## src/rtl/alu_operand_loader.sv

```systemverilog
// ============================================================================
// Module   : alu_operand_loader
// Brief    : Synchronises/debounces board inputs and sequences A, B, OpCode entry.
// Revision : 1.0 - initial release
// ============================================================================
`default_nettype none

module alu_operand_loader #(
    parameter int DEBOUNCE_CYCLES = 1000000,
    parameter int DATA_W          = 4
) (
    input  logic              CLK100MHZ,
    input  logic              RST,
    input  logic [DATA_W-1:0] SW,
    input  logic              BTNC,
    input  logic              BTNU,
    output logic [DATA_W-1:0] A,
    output logic [DATA_W-1:0] B,
    output logic [DATA_W-1:0] OpCode,
    output logic              DispCont,
    output logic [1:0]        state,
    output logic              valid
);

    localparam int              CNT_W      = $clog2(DEBOUNCE_CYCLES);
    localparam logic [CNT_W-1:0] C_CNT_LAST = CNT_W'(DEBOUNCE_CYCLES - 1);
    localparam int              C_BTN_C    = 0;
    localparam int              C_BTN_U    = 1;

    typedef enum logic [1:0] {
        S_A   = 2'd0,
        S_B   = 2'd1,
        S_OP  = 2'd2,
        S_RUN = 2'd3
    } state_t;

    logic [DATA_W-1:0] r_sw_meta;
    logic [DATA_W-1:0] r_sw_sync;
    logic [1:0]        r_btn_meta;
    logic [1:0]        r_btn_sync;
    logic [1:0]        w_pulse;

    state_t            r_state;
    state_t            w_state_next;
    logic [DATA_W-1:0] r_a;
    logic [DATA_W-1:0] r_b;
    logic [DATA_W-1:0] r_op;
    logic              r_disp;
    logic              r_valid;
    logic [DATA_W-1:0] w_a_next;
    logic [DATA_W-1:0] w_b_next;
    logic [DATA_W-1:0] w_op_next;
    logic              w_disp_next;
    logic              w_valid_next;

    always_ff @(posedge CLK100MHZ) begin
        if (RST) begin
            r_sw_meta  <= '0;
            r_sw_sync  <= '0;
            r_btn_meta <= '0;
            r_btn_sync <= '0;
        end else begin
            r_sw_meta  <= SW;
            r_sw_sync  <= r_sw_meta;
            r_btn_meta <= {BTNU, BTNC};
            r_btn_sync <= r_btn_meta;
        end
    end

    // The pulse is registered on the same edge the debounced level rises.
    genvar gi;
    generate
        for (gi = 0; gi < 2; gi++) begin : g_debounce
            logic [CNT_W-1:0] r_cnt;
            logic             r_level;
            logic             r_pulse;

            always_ff @(posedge CLK100MHZ) begin
                if (RST) begin
                    r_cnt   <= '0;
                    r_level <= 1'b0;
                    r_pulse <= 1'b0;
                end else if (r_btn_sync[gi] == r_level) begin
                    r_cnt   <= '0;
                    r_pulse <= 1'b0;
                end else if (r_cnt == C_CNT_LAST) begin
                    r_cnt   <= '0;
                    r_level <= r_btn_sync[gi];
                    r_pulse <= r_btn_sync[gi];
                end else begin
                    r_cnt   <= r_cnt + CNT_W'(1);
                    r_pulse <= 1'b0;
                end
            end

            assign w_pulse[gi] = r_pulse;
        end
    endgenerate

    always_ff @(posedge CLK100MHZ) begin
        if (RST) begin
            r_state <= S_A;
            r_a     <= '0;
            r_b     <= '0;
            r_op    <= '0;
            r_disp  <= 1'b1;
            r_valid <= 1'b0;
        end else begin
            r_state <= w_state_next;
            r_a     <= w_a_next;
            r_b     <= w_b_next;
            r_op    <= w_op_next;
            r_disp  <= w_disp_next;
            r_valid <= w_valid_next;
        end
    end

    always_comb begin
        w_state_next = r_state;
        w_a_next     = r_a;
        w_b_next     = r_b;
        w_op_next    = r_op;
        w_valid_next = r_valid;
        w_disp_next  = r_disp ^ w_pulse[C_BTN_U];
        if (w_pulse[C_BTN_C]) begin
            case (r_state)
                S_A: begin
                    w_a_next     = r_sw_sync;
                    w_state_next = S_B;
                end
                S_B: begin
                    w_b_next     = r_sw_sync;
                    w_state_next = S_OP;
                end
                S_OP: begin
                    w_op_next    = r_sw_sync;
                    w_valid_next = 1'b1;
                    w_state_next = S_RUN;
                end
                default: begin
                    w_valid_next = 1'b0;
                    w_state_next = S_A;
                end
            endcase
        end
    end

    assign A        = r_a;
    assign B        = r_b;
    assign OpCode   = r_op;
    assign DispCont = r_disp;
    assign state    = r_state;
    assign valid    = r_valid;

endmodule

`default_nettype wire

```

## config.mk

```make
export PLATFORM = asap7
export DESIGN_NAME = alu_operand_loader
export DESIGN_NICKNAME = d
export VERILOG_FILES = /design/src/rtl/alu_operand_loader.sv
export SDC_FILE = /design/constraint.sdc
export NUM_CORES = 1
export LEC_CHECK = 0
export BUFFER_PORTS_ARGS = -buffer_cell BUFx2_ASAP7_75t_R
export CAP_MARGIN = 20
export CORE_MARGIN = 1
export CORE_UTILIZATION = 54
export CORNER = TC
export DETAILED_ROUTE_END_ITERATION = 8
export GPL_ROUTABILITY_DRIVEN = 1
export PLACE_DENSITY = 0.74
export SLEW_MARGIN = 20
export SYNTH_ARGS = -nofsm -noshare
export SYNTH_HDL_FRONTEND = slang
export SYNTH_SLANG_ARGS = --single-unit
export TNS_END_PERCENT = 30
```

## constraint.sdc

```tcl
# times in ps, capacitances in fF
create_clock -name CLK100MHZ -period 300 [get_ports CLK100MHZ]
set_clock_uncertainty 20 [all_clocks]
set_input_delay 15 -clock CLK100MHZ [delete_from_list [all_inputs] [get_ports CLK100MHZ]]
set_output_delay 15 -clock CLK100MHZ [all_outputs]
set_load 2 [all_outputs]
```

Yosys cells after proc, flatten, opt, wreduce, memory -nomap -nowiden. Index checks and enable logic that the tools add are counted.

Memories kept: 0. Memory bits (writable): 0. Bits in registers: 72. Latch bits: 0. Word-level logic and storage cells: 44. Output and inout port bits: 16. Input port bits: 8. Memory bits (read-only): 0.

$add $sub $neg: 2. Bitwise operators: 6. Shift operators: 0. Reductions and logical operators: 12. Multiply operators: 0. Mux-type cells: 2. $lt $le $gt $ge: 0. Div/mod/pow operators: 0. Equal/unequal tests: 6.

Operators by type and width (count): adder 20 x 1 -> 20 bit, second input constant (2); equality test 20 bit, second input constant (2); AND reduction 2 bit (6); OR reduction 3 bit (4); case mux 2 bit (3 select lines) (1); NOT 1 bit (5); equality test 1 bit (2); equality test 2 x 1 -> 1 bit, second input constant (1); equality test 2 bit, second input constant (1); logical NOT 2 bit (1); case mux 1 bit (2 select lines) (1); OR reduction 2 bit (1); bitwise XOR 1 bit (1).

Depth between registers and ports, before layout. Gate-level depths: netlist of the first run.

Word-level depth: 4. Gate-level depth with buffers: 7.

Worst setup path before layout of the first run. Ideal clock, no wire load.

Kind: register to register. Start point: reg g_debounce[0].r_cnt[0]. End point: reg g_debounce[0].r_cnt[11]. Period minus slack after synthesis: 288.4 ps. Arrival: 248.3 ps. Buffers on the path: 1. Stages on the path, launching flop included: 6. Slack: 11.6 ps. Path through: DFFHQNx1 OR4x1 OR3x1 BUFx3 OAI21x1 OA211x2.

Cells in the longest elaborated chain, start to end: 2.

RTL lines: start, declared (line 74) `logic [CNT_W-1:0] r_cnt;`; start signal, assigned (line 91) `r_cnt <= r_cnt + CNT_W'(1);`; branches (longest 2 deep; another with adder 20 x 1 -> 20 bit).

Several ways; the timed one is not identified. A chain may end at the register's enable or synchronous reset.

Worst setup path in the final report of the first run.
Start point: reg g_debounce[1].r_cnt[4]. End point: reg g_debounce[1].r_cnt[17].

Cells in the longest elaborated chain, start to end: 2.

RTL lines (line): start, declared (74); start signal, assigned (91); branches (longest 2 deep; another with adder 20 x 1 -> 20 bit).

Several ways; the timed one is not identified.

==> flow_summary.toml, run 1 <==
[worst_setup_path]
crit_cells = 4
crit_family = "simple AND/OR/NAND/NOR gates"
crit_path_end_kind = "register"
path_cells = "OR5x2, OR4x2, OR3x1, OA211x2"
regToRegEndpoint = "g_debounce[1].r_cnt[17]"
slowest_delay_ps = 73
crit_path_max_fanout = 8
r2r_cells = 4
crit_start = "g_debounce[1].r_cnt[4]"
critPathLaunchType = "register"
ff2ff_setup_slack_ps = 9
critPathArrivalTime_ps = 335
worst-setup-path-type = "register to register"
required_ps = 343
worstSetupEndpoint = "g_debounce[1].r_cnt[17]"
r2r_start = "g_debounce[1].r_cnt[4]"
path_buf_inv = 0
cp_slowest_cell = "OR5x2"

[flow_run]
drv_cap = 0

[timing]
timing.hold.ws_ps = 9.67
period_share = 0.972
period_needed_ps = 291
finalHoldViolCount = 0
rsz0062_at_grt = "no"
max_slew_margin = 0.755
fin_ws_ps = 8.53
fin_tns_setup_ps = 0
setup_violations = 0
max_freq_mhz = 3430
drv_slew = 0
worst_slew_pin_slew_ps = 78.5

[pwr]
leakage_nw = 50.6
p_per_area_mw_per_mm2 = 9290
total_power_w = 0.000497
peakVddDrop_v = 0.00311

[clock_tree]
clkLatencyLatePin_ps = 66
path_clk_slew_ps = 40
cts_tree = "done"
postCtsSetupRepairBufs = 0
cts_buffer_depth = 2
clock-sinks = 72
numCtsBuffers = 9
cts-htree-levels = 3
cts_root_buf = "BUFx2"

[final_layout]
fin_area_um2 = 53.6
drive_gt1_frac = 0.408
n_fill_cell = 409
ff_latch_area_um2 = 21.0
antennaDiodeCount = 0
area_growth_pct = 17.7
finalNetCount = 407
multi_input_area_um2 = 21.3

[placed_design]
dpl_worst_slack_ps = 13.0
gp_congestion = 0.528
port_buffers = 23
place_hpwl_um = 490
placed_area_um2 = 49.8

[route]
wl_per_cell_um = 1.53
drt_first_pass_iters = 2
final_antenna_net_count = 0
vias_per_cell = 6.45
vias = 3030
finalWirelength_um = 721
drcViolationCount = 0
drtIter0Drc = 69

[die]
die_h_um = 11.2
initial_core_util = 0.559
die_x_um = 11.2
core-area_um2 = 81.3
rows = 33
boundaryPins = 24
dieArea_um2 = 125

[synth]
yosys.area.top_type = "DFFHQNx1"
avgSynthCellArea_um2 = 0.138
netlist_area_um2 = 45.5
synth_top_flop_cell = "DFFHQNx1"
yosysSeqAreaShare = 0.462
yosys-top-cells-count = "DFFHQNx1, INVx1, NAND2x1"
synth_nets = 337
yosys_warnings = 1
synthCells = 329
synthArstFlopShare = 0
synth_cell_type_count = 27
yosysMostFrequentCell = "DFFHQNx1"
ys_ff_latch = 72
synth_area_leaders = "DFFHQNx1, NAND2x1, OA211x2, AND3x1, INVx1"
yosys.area.top_type_share = 0.462

[global_route]
grt_max_degree = 18
grt_pass1_vias = 2786
overflow = 0
grt_pass1_wl_um = 1190
track_usage = 0.0742

[hold_path]
min_path_type = "input port to register"

[status]
status = "completed"
-- per-stage QoR --
step / cells / util
2_1_floorplan: 329 / -
4_1_cts: 470 / 0.658
5_1_grt: 470 / 0.659
3_3_place_gp: 427 / 0.613
3_5_place_dp: 427 / 0.613
6_report: 470 / 0.659
-- routing by layer --
metal / track usage / routed length, um / vias to the layer above
M5: 0.0364 / 30 / 0
M1: - / - / 1253
M7: 0 / 0 / -
M3: 0.150 / 365 / 120
M4: 0.0175 / 37 / 30
M2: 0.158 / 287 / 1627
M6: 0 / 0 / 0
-- kinds of logic after synthesis --
| family | count (synthesis) | share of synthesized area |
|---|---|---|
| AND/OR/NAND/NOR | 139 | 0.288 |
| buffers and inverters | 58 | 0.0699 |
| XOR/XNOR | 9 | 0.0317 |
| flip-flops | 72 | 0.462 |
| AO/OA/AOI/OAI | 51 | 0.149 |
-- cell usage in the layout, fill, tap and decap left out --
| cell type | Yosys | routed |
|---|---|---|
| NOR3x1 | 6 | 6 |
| NOR2x1 | 11 | 11 |
| INVx3 | 0 | 1 |
| INVx6 | 0 | 1 |
| OR4x1 | 8 | 8 |
| OAI21x1 | 7 | 7 |
| BUFx2 | 7 | 60 |
| BUFx3 | 3 | 22 |
| XNOR2x2 | 3 | 3 |
| AND3x1 | 26 | 26 |
| OA31x2 | 2 | 2 |
| DFFHQNx1 | 72 | 72 |
| INVx5 | 0 | 2 |
| AND2x2 | 16 | 16 |
| INVx1 | 45 | 45 |
| AND3x2 | 1 | 1 |
| OA211x2 | 21 | 21 |
| NAND2x1 | 28 | 28 |
| XOR2x2 | 6 | 6 |
| OA21x2 | 4 | 4 |
| OR2x4 | 1 | 1 |
| AOI21x1 | 1 | 1 |
| OR4x2 | 3 | 3 |
| OR3x1 | 19 | 19 |
| AND4x1 | 2 | 2 |
| OR5x2 | 0 | 1 |
| AO31x2 | 8 | 8 |
| AO21x1 | 8 | 8 |
| OR5x1 | 7 | 6 |
| BUFx24 | 0 | 1 |
| OR2x2 | 11 | 11 |
| BUFx10 | 0 | 1 |
-- repair_timing --
item                                    CTS  global route
gates resized for setup                   0             1
hold buffers                             27             0
endpoints found under the setup margin    0             2
hold endpoints to repair                 25             0
-- power breakdown --
group | switching [W] | internal (W)
sequential | 0.00000174 | 0.000283
combinational | 0.00000687 | 0.00000946
clock | 0.000108 | 0.0000881
-- state kept, by name, indices dropped and copies added (netlist names) --
name	cells
state	2
r_btn_meta	2
B	4
OpCode	4
r_sw_meta	4
DispCont	1
g_debounce.r_pulse	2
r_sw_sync	4
valid	1
A	4
g_debounce.r_cnt	40
r_btn_sync	2
g_debounce.r_level	2
-- worst min-delay path by stage --
| stage | start | endpoint | slack (ps) | cells past startpoint |
|---|---|---|---|---|
| detailed placement | SW[2] | r_sw_meta[2] | 18 | 2 |
| global placement | BTNC | r_btn_meta[0] | 18 | 2 |
| finish | BTNC | r_btn_meta[0] | 10 | 6 |
| global route | SW[0] | r_sw_meta[0] | 6 | 6 |
| CTS | SW[3] | r_sw_meta[3] | 6 | 6 |
| floorplan | BTNC | r_btn_meta[0] | 1 | 1 |
-- final cells by class --
cell class,count,area share
Multi-Input combinational cell,199,0.398
Inverter,45,0.0368
Clock buffer,12,0.0256
Sequential cell,72,0.392
Timing Repair Buffer,72,0.104
Tap cell,66,0.0359
Clock inverter,4,0.00735
-- worst min-delay path: stages --
cell and delay, ps:
BUFx2 15, BUFx2 18, BUFx2 18, BUFx2 17
AND2x2 17, BUFx2 17
Note: power is estimated with default switching activity, not from simulation.
==> run 2: changes to the inputs <==
- CORE_MARGIN: 1 -> 1.2
==> flow_summary.toml, run 2 (synthesis results as in run 1) <==
[final_layout]
layout_commonest_cell = "DFFHQNx1"
fin_util = 0.664
largest_reg_flops = 40
final_cell_mix = "DFFHQNx1, BUFx2, INVx1"
fin_area_um2 = 54.0
finalNetCount = 408
area_growth_pct = 18.7
top_register = "g_debounce.r_cnt"
drive_gt1_frac = 0.407
antennaDiodeCount = 0

[worst_setup_path]
worst-setup-path-type = "register to register"
crit_path_end_kind = "register"
r2r_start = "g_debounce[1].r_cnt[4]"
crit_path_max_fanout = 8
ff2ff_setup_slack_ps = 7
critPathArrivalTime_ps = 337
critPathLaunchType = "register"
r2r_cells = 4
regToRegEndpoint = "g_debounce[1].r_cnt[18]"
required_ps = 344

[status]
status = "completed"

[hold_path]
min_path_type = "input port to register"
min_to = "g_debounce[1].r_cnt[5]"
holdPathStages = 6
hp-start = "RST"

[clock_tree]
clock-sinks = 72
numCtsBuffers = 9
cts_root_buf = "BUFx2"
path_clk_slew_ps = 39
cts_buffer_depth = 2
cts_tree = "done"
post_cts_resized = 0
clkLatencyLatePin_ps = 66
cts-htree-levels = 3

[die]
boundaryPins = 24
core-area_um2 = 81.3
die_h_um = 11.6
initial_core_util = 0.559
dieArea_um2 = 134
die_x_um = 11.6
rows = 33

[route]
finalWirelength_um = 706
wl_per_cell_um = 1.50
m2Wirelength_um = 290
drtIter0Drc = 53
dr_wl_m4_um = 39
final_antenna_net_count = 0
wl_m3_um = 353
vias_per_cell = 6.18
drt_first_pass_iters = 3
drcViolationCount = 0
vias = 2909

[pwr]
peakVddDrop_v = 0.00316
p_per_area_mw_per_mm2 = 9830
total_power_w = 0.000531
leakage_nw = 51.3

[global_route]
grt_max_degree = 19
track_usage = 0.0672
grt_pass1_vias = 2864
overflow = 0
grt_pass1_wl_um = 1200

[timing]
setup_violations = 0
worst_slew_pin_slew_ps = 76.8
period_share = 0.977
max_freq_mhz = 3410
period_needed_ps = 293
finalHoldViolCount = 0
fin_tns_setup_ps = 0
rsz0062_at_grt = "no"
max_slew_margin = 0.760
drv_slew = 0

[placed_design]
place_hpwl_um = 500
gp_congestion = 0.550
placed_area_um2 = 49.8
port_buffers = 23

[flow_run]
drv_cap = 0
==> run 2: how the worst max path moves through the flow <==
stage,from,end,slack (ps),depth (start not counted)
after floorplan,g_debounce[0].r_cnt[0],g_debounce[0].r_cnt[11],12,5
after global routing,g_debounce[0].r_cnt[2],g_debounce[0].r_cnt[17],0.4,4
after global placement,g_debounce[1].r_cnt[4],g_debounce[1].r_cnt[18],16,4
after detailed placement,g_debounce[1].r_cnt[4],g_debounce[1].r_cnt[18],13,4
final,g_debounce[1].r_cnt[4],g_debounce[1].r_cnt[18],7,4
after CTS,g_debounce[0].r_cnt[2],g_debounce[0].r_cnt[17],7,4
==> run 2: final cells by class <==
type | count | area, um^2
tap | 66 | 1.92
timing repair buffer | 73 | 5.66
clock inverter | 3 | 0.292
sequential | 72 | 21.0
multi-input combinational | 199 | 21.3
clock buffer | 13 | 1.85
fill | 415 | 27.3
inverter | 45 | 1.97
==> run 2: layer usage <==
| layer | global-route usage | part of all wire |
|---|---|---|
| M4 | 0.0172 | 0.055 |
| M6 | 0 | 0 |
| M7 | 0 | 0 |
| M5 | 0.0272 | 0.031 |
| M3 | 0.135 | 0.50 |
| M2 | 0.148 | 0.41 |
==> run 2: worst max-delay path, stage by stage (launching register included) <==
cell and delay (ps):
DFFHQNx1 61, OR5x1 72, OR4x2 65, OR3x1 40
OA211x2 34
==> run 2: metrics by stage <==
stage	instances	worst slack (ps)	hold slack (ps)
after floorplan	329	11.6	1.05
after global placement	427	16.1	17.6
after detailed placement	427	12.6	17.8
after CTS	470	6.66	5.66
after global routing	471	0.391	5.73
final	471	6.82	6.19
==> run 2: timing repair <==
action / in CTS / in global routing
hold endpoints to repair: 21 / 0
hold buffers: 27 / 0
setup buffers: 0 / 1
endpoints found under the setup margin: 0 / 4
==> run 2: where the power goes <==
part            total, W  switching, W  internal [W]
logic          0.0000164    0.00000676    0.00000958
clock network   0.000230      0.000108      0.000122
registers       0.000285    0.00000167      0.000283
total           0.000531      0.000116      0.000414
